This design was run with modified .lib files in place of the original ASAP7 PDK's. Gate delays, capacitances and power were changed (see the excerpt below), so these are not the results of the original ASAP7. The PDK's .lef, .gds and wire RC files are unchanged.

$ cat src/rtl/pipe_hazard_if.sv
// pipe_hazard_if: pipeline-side view of the hazard controller (hazard inputs in, stall/flush controls and counters out).
interface pipe_hazard_if #(
    parameter int CNT_W = 32
);
    logic [4:0]       rs1_d;
    logic [4:0]       rs2_d;
    logic [4:0]       rd_e;
    logic             mem_read_e;
    logic             pc_src_e;
    logic             imem_ready;
    logic             stall_f;
    logic             stall_d;
    logic             flush_d;
    logic             flush_e;
    logic             imem_req;
    logic [CNT_W-1:0] stall_cnt;
    logic [CNT_W-1:0] flush_cnt;
    modport master (
        output rs1_d, rs2_d, rd_e, mem_read_e, pc_src_e, imem_ready,
        input  stall_f, stall_d, flush_d, flush_e, imem_req, stall_cnt, flush_cnt
    );
    modport slave (
        input  rs1_d, rs2_d, rd_e, mem_read_e, pc_src_e, imem_ready,
        output stall_f, stall_d, flush_d, flush_e, imem_req, stall_cnt, flush_cnt
    );
endinterface

$ cat src/rtl/pipe_hazard_ctrl.sv
// pipe_hazard_ctrl: stall/flush sequencer for the 5-stage core, covering load-use, redirects and a
// variable-latency instruction fetch, with saturating stall/flush event counters.
module pipe_hazard_ctrl #(
    parameter int RESET_HOLD = 2,
    parameter int CNT_W      = 32
) (
    input logic          clk,
    input logic          rst_i,
    pipe_hazard_if.slave hz
);
    typedef enum logic [1:0] {INIT, RUN, IWAIT, DISCARD} state_t;
    state_t           state, state_nx, state_eff;
    logic [3:0]       hold;
    logic             lu, stall_f, stall_d, flush_d, flush_e, imem_req;
    logic [CNT_W-1:0] stall_cnt, flush_cnt;
    assign lu = hz.mem_read_e && hz.rd_e != 5'd0 && (hz.rd_e == hz.rs1_d || hz.rd_e == hz.rs2_d);
    // Reset forces the INIT response immediately, so the pipeline is held even before the first edge.
    assign state_eff = rst_i ? INIT : state;
    always_comb begin
        state_nx = state_eff;
        stall_f  = 1'b0;
        stall_d  = 1'b0;
        flush_d  = 1'b0;
        flush_e  = 1'b0;
        imem_req = 1'b0;
        case (state_eff)
            INIT: begin
                stall_f = 1'b1;
                flush_d = 1'b1;
                flush_e = 1'b1;
                if (hold == '0) state_nx = RUN;
            end
            DISCARD: begin
                stall_f = 1'b1;
                flush_d = 1'b1;
                if (hz.imem_ready) state_nx = RUN;
            end
            default: begin
                imem_req = 1'b1;
                if (hz.pc_src_e) begin
                    flush_d  = 1'b1;
                    flush_e  = 1'b1;
                    state_nx = hz.imem_ready ? RUN : DISCARD;
                end else if (lu) begin
                    stall_f  = 1'b1;
                    stall_d  = 1'b1;
                    flush_e  = 1'b1;
                    state_nx = hz.imem_ready ? RUN : IWAIT;
                end else if (!hz.imem_ready) begin
                    stall_f  = 1'b1;
                    flush_d  = 1'b1;
                    state_nx = IWAIT;
                end else begin
                    state_nx = RUN;
                end
            end
        endcase
    end
    always_ff @(posedge clk) begin
        if (rst_i) begin
            state     <= INIT;
            hold      <= 4'(RESET_HOLD - 1);
            stall_cnt <= '0;
            flush_cnt <= '0;
        end else begin
            state <= state_nx;
            if (state == INIT && hold != '0) hold <= hold - 4'd1;
            if (stall_f && stall_cnt != '1) stall_cnt <= stall_cnt + 1'b1;
            if ((flush_d || flush_e) && flush_cnt != '1) flush_cnt <= flush_cnt + 1'b1;
        end
    end
    assign hz.stall_f   = stall_f;
    assign hz.stall_d   = stall_d;
    assign hz.flush_d   = flush_d;
    assign hz.flush_e   = flush_e;
    assign hz.imem_req  = imem_req;
    assign hz.stall_cnt = stall_cnt;
    assign hz.flush_cnt = flush_cnt;
endmodule

$ cat src/flat_wrapper.sv
// flat-port wrapper written by rule: the top's interface ports become plain ports
module pipe_hazard_ctrl_flat 
#(
    parameter int RESET_HOLD = 2,
    parameter int CNT_W      = 32
)
  (clk, rst_i, hz_rs1_d, hz_rs2_d, hz_rd_e, hz_mem_read_e, hz_pc_src_e, hz_imem_ready, hz_stall_f, hz_stall_d, hz_flush_d, hz_flush_e, hz_imem_req, hz_stall_cnt, hz_flush_cnt);
  pipe_hazard_if #(.CNT_W(CNT_W)) hz_i ();
  input logic clk;
  input logic rst_i;
  input wire logic [$bits(hz_i.rs1_d)-1:0] hz_rs1_d;
  input wire logic [$bits(hz_i.rs2_d)-1:0] hz_rs2_d;
  input wire logic [$bits(hz_i.rd_e)-1:0] hz_rd_e;
  input wire logic [$bits(hz_i.mem_read_e)-1:0] hz_mem_read_e;
  input wire logic [$bits(hz_i.pc_src_e)-1:0] hz_pc_src_e;
  input wire logic [$bits(hz_i.imem_ready)-1:0] hz_imem_ready;
  output wire logic [$bits(hz_i.stall_f)-1:0] hz_stall_f;
  output wire logic [$bits(hz_i.stall_d)-1:0] hz_stall_d;
  output wire logic [$bits(hz_i.flush_d)-1:0] hz_flush_d;
  output wire logic [$bits(hz_i.flush_e)-1:0] hz_flush_e;
  output wire logic [$bits(hz_i.imem_req)-1:0] hz_imem_req;
  output wire logic [$bits(hz_i.stall_cnt)-1:0] hz_stall_cnt;
  output wire logic [$bits(hz_i.flush_cnt)-1:0] hz_flush_cnt;
  assign hz_i.rs1_d = hz_rs1_d;
  assign hz_i.rs2_d = hz_rs2_d;
  assign hz_i.rd_e = hz_rd_e;
  assign hz_i.mem_read_e = hz_mem_read_e;
  assign hz_i.pc_src_e = hz_pc_src_e;
  assign hz_i.imem_ready = hz_imem_ready;
  assign hz_stall_f = hz_i.stall_f;
  assign hz_stall_d = hz_i.stall_d;
  assign hz_flush_d = hz_i.flush_d;
  assign hz_flush_e = hz_i.flush_e;
  assign hz_imem_req = hz_i.imem_req;
  assign hz_stall_cnt = hz_i.stall_cnt;
  assign hz_flush_cnt = hz_i.flush_cnt;
  pipe_hazard_ctrl #(.RESET_HOLD(RESET_HOLD), .CNT_W(CNT_W)) u_core (.clk(clk), .rst_i(rst_i), .hz(hz_i));
endmodule
$ cat config.mk
export PLATFORM = asap7
export DESIGN_NAME = pipe_hazard_ctrl_flat
export DESIGN_NICKNAME = d
export VERILOG_FILES = /design/src/rtl/pipe_hazard_if.sv /design/src/rtl/pipe_hazard_ctrl.sv /design/src/flat_wrapper.sv
export SDC_FILE = /design/constraint.sdc
export NUM_CORES = 1
export LEC_CHECK = 0
export BUFFER_PORTS_ARGS = -buffer_cell BUFx4_ASAP7_75t_R
export CORE_AREA = 1 1 11.6 11.8
export CORNER = TC
export CTS_CLUSTER_SIZE = 24
export DETAILED_ROUTE_END_ITERATION = 16
export DIE_AREA = 0 0 12.6 12.8
export PLACE_DENSITY_LB_ADDON = 0.12
export SETUP_SLACK_MARGIN = 15.0
export SYNTH_ARGS = -nofsm -noshare
export SYNTH_HDL_FRONTEND = slang
export SYNTH_SLANG_ARGS = --single-unit
export TC_NLDM_LIB_FILES = /design/modified/asap7sc7p5t_AO_RVT_TT_nldm_211120.lib /design/modified/asap7sc7p5t_INVBUF_RVT_TT_nldm_220122.lib /design/modified/asap7sc7p5t_OA_RVT_TT_nldm_211120.lib /design/modified/asap7sc7p5t_SIMPLE_RVT_TT_nldm_211120.lib /design/modified/asap7sc7p5t_SEQ_RVT_TT_nldm_220123.lib
$ cat constraint.sdc
# times in ps, capacitances in fF
create_clock -name clk -period 570 [get_ports clk]
set_input_delay 57 -clock clk [delete_from_list [all_inputs] [get_ports clk]]
set_output_delay 57 -clock clk [all_outputs]
set_load 2 [all_outputs]
$ cat asap7_excerpts/config.mk
# From asap7/config.mk (excerpt)
# The design's config.mk overrides what is set with ?=.
export DONT_USE_CELLS          = *x1p*_ASAP7* *xp*_ASAP7*
export DONT_USE_CELLS          += SDF* ICG*
export PLACE_DENSITY ?= 0.60
export MIN_ROUTING_LAYER       ?= M2
export MIN_CLK_ROUTING_LAYER   ?= M4
export MAX_ROUTING_LAYER       ?= M7
$ cat asap7_excerpts/tech.lef
# From asap7/lef/asap7_tech_1x_201209.lef (excerpt)
LAYER M1
  TYPE ROUTING ;
  DIRECTION VERTICAL ;
  PITCH 0.036 ;
  WIDTH 0.018 ;
END M1
LAYER M2
  TYPE ROUTING ;
  DIRECTION HORIZONTAL ;
  WIDTH 0.018 ;
  PITCH 0.045 0.036 ;
END M2
LAYER M3
  TYPE ROUTING ;
  DIRECTION VERTICAL ;
  PITCH 0.036 ;
  WIDTH 0.018 ;
END M3
LAYER M4
  TYPE ROUTING ;
  DIRECTION HORIZONTAL ;
  PITCH 0.048 ;
  WIDTH 0.024 ;
END M4
LAYER M5
  TYPE ROUTING ;
  DIRECTION VERTICAL ;
  PITCH 0.048 ;
  WIDTH 0.024 ;
END M5
LAYER M6
  TYPE ROUTING ;
  DIRECTION HORIZONTAL ;
  PITCH 0.064 ;
  WIDTH 0.032 ;
END M6
LAYER M7
  TYPE ROUTING ;
  DIRECTION VERTICAL ;
  PITCH 0.064 ;
  WIDTH 0.032 ;
  TYPE ROUTING ;
  DIRECTION VERTICAL ;
END M7
# From asap7/lef/asap7sc7p5t_28_R_1x_220121a.lef (excerpt)
SITE asap7sc7p5t
  CLASS CORE ;
  SIZE 0.054 BY 0.270 ;
END asap7sc7p5t
$ cat asap7_excerpts/setRC.tcl
# From asap7/setRC.tcl (excerpt)
# kohm/um and fF/um, for estimates until the routed wires are extracted.
set_layer_rc -layer M2 -resistance 4.62311E-02 -capacitance 1.84542E-01
set_layer_rc -layer M3 -resistance 3.63251E-02 -capacitance 1.53955E-01
set_layer_rc -layer M4 -resistance 2.03083E-02 -capacitance 1.89434E-01
set_layer_rc -layer M5 -resistance 1.93005E-02 -capacitance 1.71593E-01
set_layer_rc -layer M6 -resistance 1.18619E-02 -capacitance 1.76146E-01
set_layer_rc -layer M7 -resistance 1.25311E-02 -capacitance 1.47030E-01
set_wire_rc -signal -resistance 3.23151E-02 -capacitance 1.73323E-01
set_wire_rc -clock -resistance 5.13971E-02 -capacitance 1.44549E-01
$ cat asap7_excerpts/modified/cells.lib
/* modified .lib: these are not the original PDK's values */
/* Excerpt of the modified library that the flow read. Cells: for some kinds of gate, the type with
   the most instances after synthesis of run 1. Some cells of the worst setup path after layout of
   run 1 are included. Some of that path's arcs have their delay table, with only the index points
   near the path's slews and loads. Of an arc's conditions, only those that set its delay on the
   path are kept. Further tables are examples, with their first few index points only. All files
   have the units and conditions of the first. Everything else is left out. */
/* /design/modified/asap7sc7p5t_AO_RVT_TT_nldm_211120.lib (modified) */
library (asap7sc7p5t_AO_RVT_TT_nldm_211120) {
  delay_model : table_lookup;
  capacitive_load_unit (1,ff);
  leakage_power_unit : "1pW";
  time_unit : "1ps";
  voltage_unit : "1V";
  nom_voltage : 0.7;
  lu_table_template (delay_template_7x7_x1) {
    variable_1 : input_net_transition;
    variable_2 : total_output_net_capacitance;
  }
  cell (AO21x1_ASAP7_75t_R) {
    area : 0.08748;
    pin (Y) {
      direction : output;
      function : "(A1 * A2) + (B)";
      max_capacitance : 46.08;
      timing () {
        related_pin : "B";
        timing_sense : positive_unate;
        timing_type : combinational;
        when : "(!A1 * A2)";
        cell_rise (delay_template_7x7_x1) {
          index_1 ("80, 160, 320");
          index_2 ("2.88, 5.76");
          values ( \
            "34.3868, 44.9971", \
            "41.3778, 51.9617", \
            "50.2637, 60.8754" \
          );
        }
      }
    }
    pin (A1) {
      direction : input;
      capacitance : 0.517103;
    }
    pin (A2) {
      direction : input;
      capacitance : 0.530119;
    }
    pin (B) {
      direction : input;
      capacitance : 0.530785;
    }
  }
  cell (AOI211x1_ASAP7_75t_R) {
    area : 0.17496;
    leakage_power () {
      value : 150.98;
    }
    pin (Y) {
      direction : output;
      function : "(!A1 * !B * !C) + (!A2 * !B * !C)";
      max_capacitance : 46.08;
    }
    pin (A1) {
      direction : input;
      capacitance : 0.763857;
    }
    pin (A2) {
      direction : input;
      capacitance : 0.841704;
    }
    pin (B) {
      direction : input;
      capacitance : 0.819025;
    }
    pin (C) {
      direction : input;
      capacitance : 0.896697;
    }
  }
}
/* /design/modified/asap7sc7p5t_INVBUF_RVT_TT_nldm_220122.lib (modified) */
library (asap7sc7p5t_INVBUF_RVT_TT_nldm_211120) {
  lu_table_template (delay_template_7x7_x1) {
    variable_1 : input_net_transition;
    variable_2 : total_output_net_capacitance;
  }
  power_lut_template (power_template_7x7_x1) {
    variable_1 : input_transition_time;
    variable_2 : total_output_net_capacitance;
  }
  cell (BUFx2_ASAP7_75t_R) {
    area : 0.0729;
    leakage_power () {
      value : 165.075;
    }
    pin (Y) {
      direction : output;
      function : "A";
      max_capacitance : 92.16;
    }
    pin (A) {
      direction : input;
      capacitance : 0.432766;
    }
  }
  cell (BUFx3_ASAP7_75t_R) {
    area : 0.08748;
    pin (Y) {
      direction : output;
      function : "A";
      max_capacitance : 92.16;
      timing () {
        related_pin : "A";
        timing_sense : positive_unate;
        timing_type : combinational;
        cell_rise (delay_template_7x7_x1) {
          index_1 ("10, 20, 40");
          index_2 ("11.52, 23.04, 46.08");
          values ( \
            "28.762, 42.741, 70.5316", \
            "31.6327, 45.6168, 73.4103", \
            "36.6075, 50.5766, 78.2374" \
          );
        }
      }
    }
    pin (A) {
      direction : input;
      capacitance : 0.509968;
    }
  }
  cell (INVx1_ASAP7_75t_R) {
    area : 0.04374;
    leakage_power () {
      value : 53.7167;
    }
    pin (Y) {
      direction : output;
      function : "!A";
      max_capacitance : 46.08;
      timing () {
        related_pin : "A";
        timing_sense : negative_unate;
        timing_type : combinational;
        cell_rise (delay_template_7x7_x1) {
          index_1 ("5, 10");
          index_2 ("0.72, 1.44, 2.88");
          values ( \
            "6.14736, 8.75871, 13.8622", \
            "7.74243, 10.3382, 15.4085" \
          );
        }
      }
      internal_power () {
        related_pin : "A";
        rise_power (power_template_7x7_x1) {
          index_1 ("5, 10");
          index_2 ("0.72, 1.44, 2.88");
          values ( \
            "0.0717298, 0.0736066, 0.0748745", \
            "0.0685798, 0.0703504, 0.0708926" \
          );
        }
      }
    }
    pin (A) {
      direction : input;
      capacitance : 0.663323;
    }
  }
}
/* /design/modified/asap7sc7p5t_OA_RVT_TT_nldm_211120.lib (modified) */
library (asap7sc7p5t_OA_RVT_TT_nldm_211120) {
  lu_table_template (delay_template_7x7_x1) {
    variable_1 : input_net_transition;
    variable_2 : total_output_net_capacitance;
  }
  cell (OA21x2_ASAP7_75t_R) {
    area : 0.10206;
    leakage_power () {
      value : 154.705;
    }
    pin (Y) {
      direction : output;
      function : "(A1 * B) + (A2 * B)";
      max_capacitance : 92.16;
      timing () {
        related_pin : "A1";
        timing_sense : positive_unate;
        timing_type : combinational;
        cell_rise (delay_template_7x7_x1) {
          index_1 ("5, 10");
          index_2 ("1.44, 2.88, 5.76");
          values ( \
            "15.3555, 18.0403, 22.7002", \
            "16.4627, 19.1456, 23.7998" \
          );
        }
      }
    }
    pin (A1) {
      direction : input;
      capacitance : 0.571325;
    }
    pin (A2) {
      direction : input;
      capacitance : 0.602438;
    }
    pin (B) {
      direction : input;
      capacitance : 0.589834;
    }
  }
}
/* /design/modified/asap7sc7p5t_SIMPLE_RVT_TT_nldm_211120.lib (modified) */
library (asap7sc7p5t_SIMPLE_RVT_TT_nldm_211120) {
  lu_table_template (delay_template_7x7_x1) {
    variable_1 : input_net_transition;
    variable_2 : total_output_net_capacitance;
  }
  power_lut_template (power_template_7x7_x1) {
    variable_1 : input_transition_time;
    variable_2 : total_output_net_capacitance;
  }
  cell (AND3x1_ASAP7_75t_R) {
    area : 0.08748;
    leakage_power () {
      value : 189.429;
    }
    pin (Y) {
      direction : output;
      function : "(A * B * C)";
      max_capacitance : 46.08;
      timing () {
        related_pin : "B";
        timing_sense : positive_unate;
        timing_type : combinational;
        cell_rise (delay_template_7x7_x1) {
          index_1 ("20, 40");
          index_2 ("0.72, 1.44, 2.88");
          values ( \
            "26.0983, 29.7788, 36.1579", \
            "29.9532, 33.7599, 40.2362" \
          );
        }
      }
    }
    pin (A) {
      direction : input;
      capacitance : 0.572062;
    }
    pin (B) {
      direction : input;
      capacitance : 0.536425;
    }
    pin (C) {
      direction : input;
      capacitance : 0.535721;
    }
  }
  cell (NAND2x1_ASAP7_75t_R) {
    area : 0.08748;
    leakage_power () {
      value : 81.1996;
    }
    pin (Y) {
      direction : output;
      function : "(!A) + (!B)";
      max_capacitance : 46.08;
      timing () {
        related_pin : "A";
        timing_sense : negative_unate;
        timing_type : combinational;
        cell_rise (delay_template_7x7_x1) {
          index_1 ("5, 10, 20");
          index_2 ("0.72, 1.44, 2.88");
          values ( \
            "13.594, 17.4771, 25.0509", \
            "15.8412, 19.8517, 27.4002", \
            "20.6334, 24.5684, 32.2104" \
          );
        }
      }
    }
    pin (A) {
      direction : input;
      capacitance : 1.00999;
    }
    pin (B) {
      direction : input;
      capacitance : 1.01014;
    }
  }
  cell (NOR2x1_ASAP7_75t_R) {
    area : 0.08748;
    leakage_power () {
      value : 72.2153;
    }
    pin (Y) {
      direction : output;
      function : "(!A * !B)";
      max_capacitance : 46.08;
    }
    pin (A) {
      direction : input;
      capacitance : 0.811102;
    }
    pin (B) {
      direction : input;
      capacitance : 0.823916;
    }
  }
  cell (NOR3x1_ASAP7_75t_R) {
    area : 0.16038;
    pin (Y) {
      direction : output;
      function : "(!A * !B * !C)";
      max_capacitance : 46.08;
      timing () {
        related_pin : "A";
        timing_sense : negative_unate;
        timing_type : combinational;
        cell_rise (delay_template_7x7_x1) {
          index_1 ("20, 40, 80, 160");
          index_2 ("5.76, 11.52");
          values ( \
            "27.3147, 45.6867", \
            "32.2223, 50.7153", \
            "41.2915, 60.736", \
            "53.0828, 78.5515" \
          );
        }
      }
    }
    pin (A) {
      direction : input;
      capacitance : 1.06583;
    }
    pin (B) {
      direction : input;
      capacitance : 1.03535;
    }
    pin (C) {
      direction : input;
      capacitance : 1.00051;
    }
  }
  cell (OR3x1_ASAP7_75t_R) {
    area : 0.08748;
    leakage_power () {
      value : 175.84;
    }
    pin (Y) {
      direction : output;
      function : "(A) + (B) + (C)";
      max_capacitance : 46.08;
      timing () {
        related_pin : "C";
        timing_sense : positive_unate;
        timing_type : combinational;
        cell_rise (delay_template_7x7_x1) {
          index_1 ("20, 40, 80, 160");
          index_2 ("1.44, 2.88, 5.76");
          values ( \
            "22.4767, 28.4088, 40.0196", \
            "27.0549, 33.0306, 44.6665", \
            "33.1916, 39.0586, 50.8829", \
            "41.2256, 47.204, 58.7903" \
          );
        }
      }
      internal_power () {
        related_pin : "C";
        rise_power (power_template_7x7_x1) {
          index_1 ("5, 10, 20");
          index_2 ("0.72, 1.44");
          values ( \
            "0.0521631, 0.0543456", \
            "0.0502399, 0.0523818", \
            "0.048238, 0.0499128" \
          );
        }
      }
    }
    pin (A) {
      direction : input;
      capacitance : 0.479122;
    }
    pin (B) {
      direction : input;
      capacitance : 0.44798;
    }
    pin (C) {
      direction : input;
      capacitance : 0.448212;
    }
  }
  cell (OR4x1_ASAP7_75t_R) {
    area : 0.10206;
    pin (Y) {
      direction : output;
      function : "(A) + (B) + (C) + (D)";
      max_capacitance : 46.08;
      timing () {
        related_pin : "A";
        timing_sense : positive_unate;
        timing_type : combinational;
        cell_fall (delay_template_7x7_x1) {
          index_1 ("20, 40, 80");
          index_2 ("2.88, 5.76, 11.52");
          values ( \
            "45.9931, 57.1495, 77.0926", \
            "51.7018, 62.867, 82.7956", \
            "61.0815, 72.5788, 92.7139" \
          );
        }
      }
    }
    pin (A) {
      direction : input;
      capacitance : 0.482902;
    }
    pin (B) {
      direction : input;
      capacitance : 0.447003;
    }
    pin (C) {
      direction : input;
      capacitance : 0.443699;
    }
    pin (D) {
      direction : input;
      capacitance : 0.459458;
    }
  }
  cell (XOR2x2_ASAP7_75t_R) {
    area : 0.16038;
    leakage_power () {
      value : 373.3;
    }
    pin (Y) {
      direction : output;
      function : "(A * !B) + (!A * B)";
      max_capacitance : 92.16;
      timing () {
        related_pin : "A";
        timing_sense : positive_unate;
        timing_type : combinational;
        when : "!B";
        cell_rise (delay_template_7x7_x1) {
          index_1 ("5, 10, 20");
          index_2 ("1.44, 2.88, 5.76");
          values ( \
            "24.4132, 28.5535, 35.6494", \
            "25.6916, 29.8292, 36.9249", \
            "28.0622, 32.1804, 39.2514" \
          );
        }
      }
    }
    pin (A) {
      direction : input;
      capacitance : 0.819545;
    }
    pin (B) {
      direction : input;
      capacitance : 0.865108;
    }
  }
}
/* /design/modified/asap7sc7p5t_SEQ_RVT_TT_nldm_220123.lib (modified) */
library (asap7sc7p5t_SEQ_RVT_TT_nldm_220123) {
  lu_table_template (delay_template_7x7) {
    variable_1 : input_net_transition;
    variable_2 : total_output_net_capacitance;
  }
  power_lut_template (passive_power_template_7x1) {
    variable_1 : input_transition_time;
  }
  cell (DFFHQNx1_ASAP7_75t_R) {
    area : 0.2916;
    leakage_power () {
      value : 206.763;
    }
    pin (QN) {
      direction : output;
      function : "IQN";
      max_capacitance : 46.08;
      timing () {
        related_pin : "CLK";
        timing_sense : non_unate;
        timing_type : rising_edge;
        cell_fall (delay_template_7x7) {
          index_1 ("20, 40, 80");
          index_2 ("2.88, 5.76");
          values ( \
            "80.5824, 96.244", \
            "87.6734, 103.338", \
            "97.4272, 113.101" \
          );
        }
      }
    }
    pin (CLK) {
      direction : input;
      capacitance : 0.417768;
      internal_power () {
        when : "(!D * !QN)";
        fall_power (passive_power_template_7x1) {
          index_1 ("5, 10");
          values ( \
            "0.390209, 0.387875" \
          );
        }
      }
    }
    pin (D) {
      direction : input;
      capacitance : 0.491763;
    }
    ff (IQN,IQNN) {
      clocked_on : "CLK";
      next_state : "!D";
    }
  }
}
Results with the modified .lib:
* Word-level counts from Yosys, hierarchy flattened
Index checks and enable logic that the tools add are counted.
Storage, ports and cells: word-level logic and storage cells 45, flip-flop bits (word level) 70, input bits 20, output and inout bits 69
Operators by class: equal/unequal tests 5, $add $sub $neg 3, muxes and demuxes 20, reduce and logical (&&, ||, !) cells 13
Operators with widths (number):
- adder 32 x 1 -> 32 bit, second input constant | 2
- inequality test 32 bit, second input constant | 2
- 2-to-1 mux 1 bit | 12
- 2-to-1 mux 2 bit | 6
- == test 5 bit | 2
- logical AND 1 bit | 5
- nonzero test 5 bit | 1
- logical NOT 2 bit | 2
- logical NOT 4 bit | 1
- one-hot mux 2 bit (2 select lines) | 1
- nonzero test 4 bit | 1
- subtractor 4 x 1 -> 4 bit, second input constant | 1
- == test 2 bit, second input constant | 1
- logical OR 1 bit | 2
- one-hot mux 1 bit (2 select lines) | 1
- OR reduction 2 bit | 1

* Longest topological paths before layout
Gate-level depths: netlist of run 1.
depth after elaboration 8, mapped depth 9, depth with buffers taken out 6

* Worst setup path after synthesis of run 1
Ideal clock, no wire load.
path kind flip-flop to flip-flop, start reg u_core.flush_cnt[0] (netlist: u_core.hz.flush_cnt[0]), end reg u_core.flush_cnt[21] (netlist: u_core.hz.flush_cnt[21]), clock period less this slack 365.2 ps, buffers on the path 2, data required time 542.7 ps, setup time 27.3 ps, path slack 204.8 ps, data arrival time 337.9 ps, cell stages (with the launch flop) 9, path through DFFHQNx1 OR4x1 BUFx3 OR5x1 OR2x2 OR4x2 AND2x4 BUFx12f AOI221x1
Between the ends: cells in the longest elaborated chain, start to end 2, elaborated cells between the ends (all ways) 3, those cells by class 1 x add/sub; 1 x eq/ne; 1 x reduce/logical
Ends and longest elaborated chain:
- start: declaration | line pipe_hazard_ctrl.sv:15 | logic [CNT_W-1:0] stall_cnt, flush_cnt;
- start signal: assignment | line pipe_hazard_ctrl.sv:69 | if ((flush_d || flush_e) && flush_cnt != '1) flush_cnt <= flush_cnt + 1'b1;
- parallel branches: the longest is 2 deep, another holds adder 32 x 1 -> 32 bit
Several ways; the timed one is not identified. A chain may end at the register's enable or synchronous reset.

* Worst setup path after layout of run 1
start reg u_core.stall_cnt[0] (netlist: u_core.hz.stall_cnt[0]), end reg u_core.stall_cnt[7] (netlist: u_core.hz.stall_cnt[7])
Between the ends: cells in the longest elaborated chain, start to end 2, elaborated cells between the ends (all ways) 3, those cells by class 1 x add/sub; 1 x eq/ne; 1 x reduce/logical
Ends and longest elaborated chain:
- start: declaration | line pipe_hazard_ctrl.sv:15
- start signal: assignment | line pipe_hazard_ctrl.sv:68 | if (stall_f && stall_cnt != '1) stall_cnt <= stall_cnt + 1'b1;
- parallel branches: the longest is 2 deep, another holds adder 32 x 1 -> 32 bit
Several ways; the timed one is not identified.

* The excerpt's cells in the synthesized netlist of run 1
Instances and area:
- INVx1 | number 78, area 3.412 um^2
- DFFHQNx1 | number 70, area 20.412 um^2
- OR3x1 | number 36, area 3.149 um^2
- NOR2x1 | number 28, area 2.449 um^2
- BUFx2 | number 25, area 1.822 um^2
- OR4x1 | number 24, area 2.449 um^2
- OA21x2 | number 22, area 2.245 um^2
- AND3x1 | number 21, area 1.837 um^2
- AOI211x1 | number 17, area 2.974 um^2
- AO21x1 | number 14, area 1.225 um^2
- XOR2x2 | number 10, area 1.604 um^2
- NOR3x1 | number 7, area 1.123 um^2
- NAND2x1 | number 6, area 0.525 um^2
- BUFx3 | number 3, area 0.262 um^2
- other types (19) | number 112, area 15.017 um^2
- all cells | number 473, area 60.507 um^2

* Slew, load and delay along the final worst setup path of run 1
Loads are pin plus wire capacitance. Wire resistance can move a delay away from a plain table lookup.
Launch: path kind flip-flop to flip-flop, launch clock arrival 53.9 ps
Arc by arc:
- DFFHQNx1 | arc CLK->QN, transitions rise->fall, input wire delay 0.0 ps, input slew 27.1 ps, fanout 6, load 4.03 fF, cell delay 89.3 ps
- OR4x1 | arc A->Y, transitions fall->fall, input wire delay 0.1 ps, input slew 55.1 ps, fanout 8, load 5.32 fF, cell delay 64.3 ps
- OR4x1 | arc B->Y, transitions fall->fall, input wire delay 1.1 ps, input slew 48.2 ps, fanout 12, load 8.37 fF, cell delay 74.6 ps
- NOR3x1 | arc A->Y, transitions fall->rise, input wire delay 0.2 ps, input slew 69.2 ps, fanout 15, load 10.14 fF, cell delay 52.3 ps
- AO21x1 | arc B->Y, transitions rise->rise, input wire delay 2.2 ps, input slew 86.6 ps, fanout 5, load 3.20 fF, cell delay 36.0 ps
- BUFx3 | arc A->Y, transitions rise->rise, input wire delay 0.1 ps, input slew 30.4 ps, fanout 16, load 13.42 fF, cell delay 34.6 ps
- OR3x1 | arc C->Y, transitions rise->rise, input wire delay 3.5 ps, input slew 44.0 ps, fanout 2, load 1.75 fF, cell delay 28.9 ps
- AND3x1 | arc B->Y, transitions rise->rise, input wire delay 0.1 ps, input slew 20.1 ps, fanout 1, load 0.54 fF, cell delay 25.2 ps
End of the path: data arrival time 466.3 ps, data required time 611.8 ps, path slack 145.5 ps

Results with the modified .lib:
==> results of run 1 <==
worst min-delay path: stages:
cell and delay [ps]:
BUFx4 19, INVx1 7, AND2x2 19
cell families after synthesis:
logic type / after synthesis / share of synthesized area [%]
AO/OA/AOI/OAI: 112 / 26.0
buffers and inverters: 108 / 9.76
XOR/XNOR: 11 / 2.92
AND/OR/NAND/NOR: 172 / 27.6
flip-flops: 70 / 33.7
flip-flops by register name, summed over array words and instances, names as in the netlist:
name and cells:
u_core.state 2, u_core.hold 4, u_core.hz.stall_cnt 32, u_core.hz.flush_cnt 32
power breakdown:
group	leakage (uW)	internal (uW)	switching (uW)
clock	0.00224	35.7	47.7
sequential	0.0138	102	3.94
combinational	0.0693	15.2	20.8
total	0.0854	152	72.5
metrics by stage:
stage          setup WS [ps]  hold WS, ps  cell area, sq um  utilization, %  std cells
2_1_floorplan            205         64.4              60.5               -        473
3_3_place_gp             160         66.7              69.5            62.7        612
3_5_place_dp             153         67.7              69.5            62.7        612
4_1_cts                  151         21.9              71.1            64.1        627
5_1_grt                  134         18.8              71.1            64.1        627
6_report                 145         24.8              71.1            64.1        627
Yosys cell counts, types with 10 or more instances:
cell | instances | area share (%)
AND3x1 | 21 | 3.0
INVx1 | 78 | 5.6
OR2x2 | 15 | 2.2
OA31x2 | 10 | 3.6
OR5x1 | 17 | 3.3
NOR2x1 | 28 | 4.0
OA211x2 | 13 | 2.5
OAI21x1 | 12 | 2.3
OA21x2 | 22 | 3.7
OR3x1 | 36 | 5.2
XOR2x2 | 10 | 2.7
BUFx2 | 25 | 3.0
OR4x1 | 24 | 4.0
AO21x1 | 14 | 2.0
DFFHQNx1 | 70 | 34
AOI211x1 | 17 | 4.9
routing by layer:
metal | wire (um) | up-vias | global-route usage [%]
M1 | - | 1810 | -
M2 | 484 | 2358 | 20.4
M3 | 600 | 263 | 18.8
M4 | 94 | 50 | 3.11
M5 | 37 | 0 | 3.19
M6 | 0 | 0 | 0
M7 | 0 | - | 0
path summary, 6_finish.rpt:
| path | startpoint | end | slack (ps) | depth (start not counted) |
|---|---|---|---|---|
| setup / recovery | u_core.hz.stall_cnt[0] | u_core.hz.stall_cnt[7] | 145 | 7 |
| hold / removal | hz_imem_ready | u_core.state[1] | 25 | 3 |
| setup reg to reg | u_core.hz.stall_cnt[0] | u_core.hz.stall_cnt[7] | 145 | 7 |
| hold reg to reg | u_core.hz.stall_cnt[31] | u_core.hz.stall_cnt[31] | 67 | 1 |
area by class of cell:
cell class / count / area [sq um] / share of cell area, %
multi-input cells: 295 / 34.2 / 48.1
flip-flops and latches: 70 / 20.4 / 28.7
repair buffers: 91 / 9.24 / 13.0
inverters: 78 / 3.41 / 4.80
well taps: 78 / 2.27 / 3.20
clock buffers: 13 / 1.44 / 2.03
clock inverters: 2 / 0.131 / 0.185
==> flow_summary_export.csv, run 1 <==
group,metric,value,unit
placement,detailed_place_hpwl,889,um
sta,fin_setup_tns,0,ps
sta,finalHoldViolCount,0,
final_layout,syn2layout_area_growth,17.5,%
clock_network,insertion_delay,56,ps
routing,ant_nets,0,
job,maxCapViolCount,0,
status,run_status,"complete, no violations",
final_layout,fill_cells,601,
critical_path,critPathLaunchType,"flip-flop",
synth,yosysWarnings,1,
critical_path,critPathRequiredTime,612,ps
final_layout,antenna_cells,0,
critical_path,max_stage_delay,89,ps
synth,syn_avg_cell_area,0.128,sq um
sta,finalCriticalPeriod,425,ps
pwr,vdd_drop_max,1.62,mV
placement,place_congestion,0.533,
pwr,p_per_area,3160,nW/um^2
routing,wl_per_cell,1.94,um
critical_path,critical_path.top_delay_family,"simple AND/OR/NAND/NOR gates",
sta,fin_crit_sh,74.5,%
sta,slew_headroom,49.5,%
synth,synthArstFlopShare,0,%
routing,drt_iter0_drc,49,
clock_network,cts_root_buffer,"BUFx2",
final_layout,layout.nets,565,
critical_path,cp-end-kind,"flip-flop",
critical_path,critPathKind,"flip-flop to flip-flop",
synth,synth_flop_cell,"DFFHQNx1",
global_route,grt.total_usage,9.32,%
worst_hold_path,hold_class,"input pin to flip-flop",
routing,via_per_inst,7.15,
sta,drv_slew,0,
critical_path,crit_top_cell,"OR4x1",
global_route,grt_overflow_total,0,
global_route,grt_pass1_wl,1.99,mm
routing,vias,4481,
final_layout,drive_gt1_share,36.1,%
die,die_area,161,sq um
synth,syn-num-nets,493,
routing,drc,0,
clock_network,cts_made_buffers,9,
routing,wirelength,1.22,mm
global_route,grt_max_degree,35,
die,initial_core_util,54.6,%
die,io_pins,89,
sta,worstMarginPinSlew,162,ps
critical_path,crit_chain,"OR4x1 > OR4x1 > NOR3x1 > AO21x1 > BUFx3 > OR3x1 > AND3x1",
sta,skew,5.46,ps
sta,rsz0062_at_grt,"no",
die,core_area,111,sq um
clock_network,clock_sinks,70,
critical_path,cp.buffers_inverters,1,
synth,seq_area_frac_synth,33.7,%
placement,io_buffers,88,
synth,synthesis.area,60.5,sq um
synth,ys_types,33,
global_route,grt_pass1_vias,4281,
sta,fmax,2360,MHz
critical_path,cp_data_arrival_time,466,ps
clock_network,cts_resized,0,
clock_network,cts_tree,"built",
clock_network,ctsLongestPathBuffers,2,
clock_network,post-cts-setup-buffers,0,
pwr,p_total,225,uW
die,rows,39,
die,die_h,12.8,um
synth,syn_inst,473,
die,die_w,12.6,um
clock_network,h-tree-depth,3,
critical_path,critical_path.max_fanout,16,
critical_path,cp_slowest_cell,"DFFHQNx1",
final_layout,final_common_cell,"BUFx4",
sta,setup_viol,0,
clock_network,worst_setup_hold_path_clk_slew,28,ps
pwr,p_leak,0.0854,uW
routing,drt-pass1-iter-count,3,
synth,synth-seq-cells,70,
clock_network,cts_hold_buffers,0,
final_layout,layout_common_cells,"88 x BUFx4, 78 x INVx1, 70 x DFFHQNx1, 36 x OR3x1, 28 x NOR2x1",
Power figures use the tool's default switching activity.
==> run 2: changes to the inputs <==
Settings changed: CORE_AREA 1 1 11.6 11.8 to 1 1 12 12.2, DIE_AREA 0 0 12.6 12.8 to 0 0 13 13.2.
Clock period 570 ps to 390 ps, I/O delays scaled along.
Results with the modified .lib:
==> flow_summary_export.csv, run 2 (synthesis gave the netlist of run 1 again) <==
group,metric,value,unit
routing,drt-pass1-iter-count,4,
global_route,grt.total_usage,8.90,%
clock_network,cts_tree,"built",
clock_network,h-tree-depth,3,
clock_network,insertion_delay,54,ps
routing,wl_m2,451,um
worst_hold_path,hold_class,"input pin to flip-flop",
critical_path,critPathLaunchType,"flip-flop",
routing,routed-wl-m4,124,um
placement,place_congestion,0.526,
pwr,power_frac_clock,35.9,%
global_route,grt_pass1_vias,4402,
sta,finalHoldViolCount,0,
final_layout,fill_cells,677,
pwr,swShare,30.7,%
die,die_h,13.2,um
global_route,grt_pass1_wl,2.02,mm
critical_path,cp-end-kind,"flip-flop",
sta,setup_viol,0,
clock_network,cts_root_buffer,"BUFx4",
critical_path,cp_data_arrival_time,384,ps
final_layout,drive_gt1_share,39.6,%
global_route,grt_overflow_total,0,
die,rows,41,
sta,slew_headroom,67.5,%
global_route,grt_max_degree,33,
critical_path,critPathKind,"flip-flop to flip-flop",
die,die_w,13,um
die,die_area,172,sq um
final_layout,layout.nets,596,
routing,ant_nets,0,
sta,drv_slew,0,
sta,skew,3.52,ps
critical_path,cp_slowest_cell,"DFFHQNx1",
clock_network,cts_made_buffers,9,
placement,detailed_place_hpwl,935,um
routing,top_layer_used,"M5",
pwr,vdd_drop_max,2.42,mV
final_layout,layout_common_cells,"97 x BUFx4, 78 x INVx1, 70 x DFFHQNx1, 36 x OR3x1, 33 x BUFx3",
pwr,seq_power_share,46.6,%
clock_network,ctsLongestPathBuffers,2,
clock_network,clock_sinks,70,
critical_path,critical_path.max_fanout,8,
pwr,p_leak,0.0929,uW
pwr,p_int,228,uW
critical_path,max_stage_delay,72,ps
final_layout,postLayoutCellArea,74.0,sq um
final_layout,top_regs,"u_core.hz.flush_cnt: 32 flops, u_core.hz.stall_cnt: 32 flops, u_core.hold: 4 flops",
sta,worstMarginPinSlew,104,ps
die,initial_core_util,49.9,%
sta,rsz0062_at_grt,"no",
job,maxCapViolCount,0,
routing,drc,0,
routing,drt_iter0_drc,51,
placement,dp_cells,643,
sta,fmax,2860,MHz
routing,wl_per_cell,1.87,um
sta,finalCriticalPeriod,349,ps
routing,m3_length,632,um
die,core_area,121,sq um
critical_path,crit_chain,"OR4x1 > OR5x1 > OR2x2 > OR4x2 > BUFx3 > AND3x1 > AOI211x1",
sta,fin_crit_sh,89.6,%
pwr,power_switching,101,uW
pwr,pwr-share-comb,17.5,%
clock_network,worst_setup_hold_path_clk_slew,18,ps
final_layout,antenna_cells,0,
routing,via_per_inst,6.94,
final_layout,syn2layout_area_growth,22.4,%
placement,place_area,72.1,sq um
placement,io_buffers,88,
sta,fin_setup_tns,0,ps
pwr,p_per_area,4450,nW/um^2
status,run_status,"complete, no violations",
final_layout,final_common_cell,"BUFx4",
final_layout,fin_cells,663,
routing,vias,4602,
routing,wirelength,1.24,mm
critical_path,critPathRequiredTime,424,ps
die,io_pins,89,
## run 2: worst max-delay path: cells and delay by family, from the launching register on
kind            cells  cell delay, ps
simple gates        5             216
buf+inv             1              28
compound gates      1              14
flops               1              72
## run 2: timing repair
action	4_1_cts	5_1_grt
setup buffers	0	4
setup endpoints to repair	0	3
hold endpoints to repair	0	0
resized for setup	0	1
hold buffers	0	0
## run 2: power groups by stage
| stage | Sequential (uW) | Clock [uW] | Combinational (uW) |
|---|---|---|---|
| 2_1_floorplan | 160 | 0 | 40.4 |
| 3_3_place_gp | 159 | 0 | 57.2 |
| 3_5_place_dp | 159 | 0 | 57.6 |
| 4_1_cts | 154 | 120 | 57.7 |
| 5_1_grt | 154 | 127 | 60.8 |
| 6_report | 154 | 118 | 57.5 |
## run 2: final cells by class
| cell class | count | area (sq um) | share of cell area [%] |
|---|---|---|---|
| sequential | 70 | 20.4 | 27.6 |
| clock buffer | 16 | 1.56 | 2.11 |
| multi-input combinational | 295 | 34.2 | 46.3 |
| timing repair buffer | 122 | 12.0 | 16.2 |
| inverter | 78 | 3.41 | 4.61 |
| tap | 82 | 2.39 | 3.23 |
## run 2: worst paths after layout
check	slack, ps	end	depth (start not counted)	from
hold reg to reg	67	u_core.hz.stall_cnt[31]	1	u_core.hz.stall_cnt[31]
setup reg to reg	41	u_core.hz.flush_cnt[22]	7	u_core.hz.flush_cnt[3]
setup / recovery	41	u_core.hz.flush_cnt[22]	7	u_core.hz.flush_cnt[3]
hold / removal	12	u_core.state[1]	3	hz_imem_ready
## run 2: stage by stage
step	hold slack, ps	setup WS [ps]	power [uW]	util (%)
5_1_grt	9.31	26.9	341	61.0
6_report	11.8	40.6	329	61.0
2_1_floorplan	48.9	24.8	200	-
4_1_cts	11.1	23.9	331	60.7
3_3_place_gp	66.8	29.8	216	59.4
3_5_place_dp	66.8	25.8	216	59.4
## run 2: per-layer routing
metal / GRT usage, % / vias to the layer above
M7: 0 / -
M6: 0 / 0
M5: 2.52 / 0
M4: 3.58 / 53
M3: 18.0 / 237
M2: 19.3 / 2439
M1: - / 1873
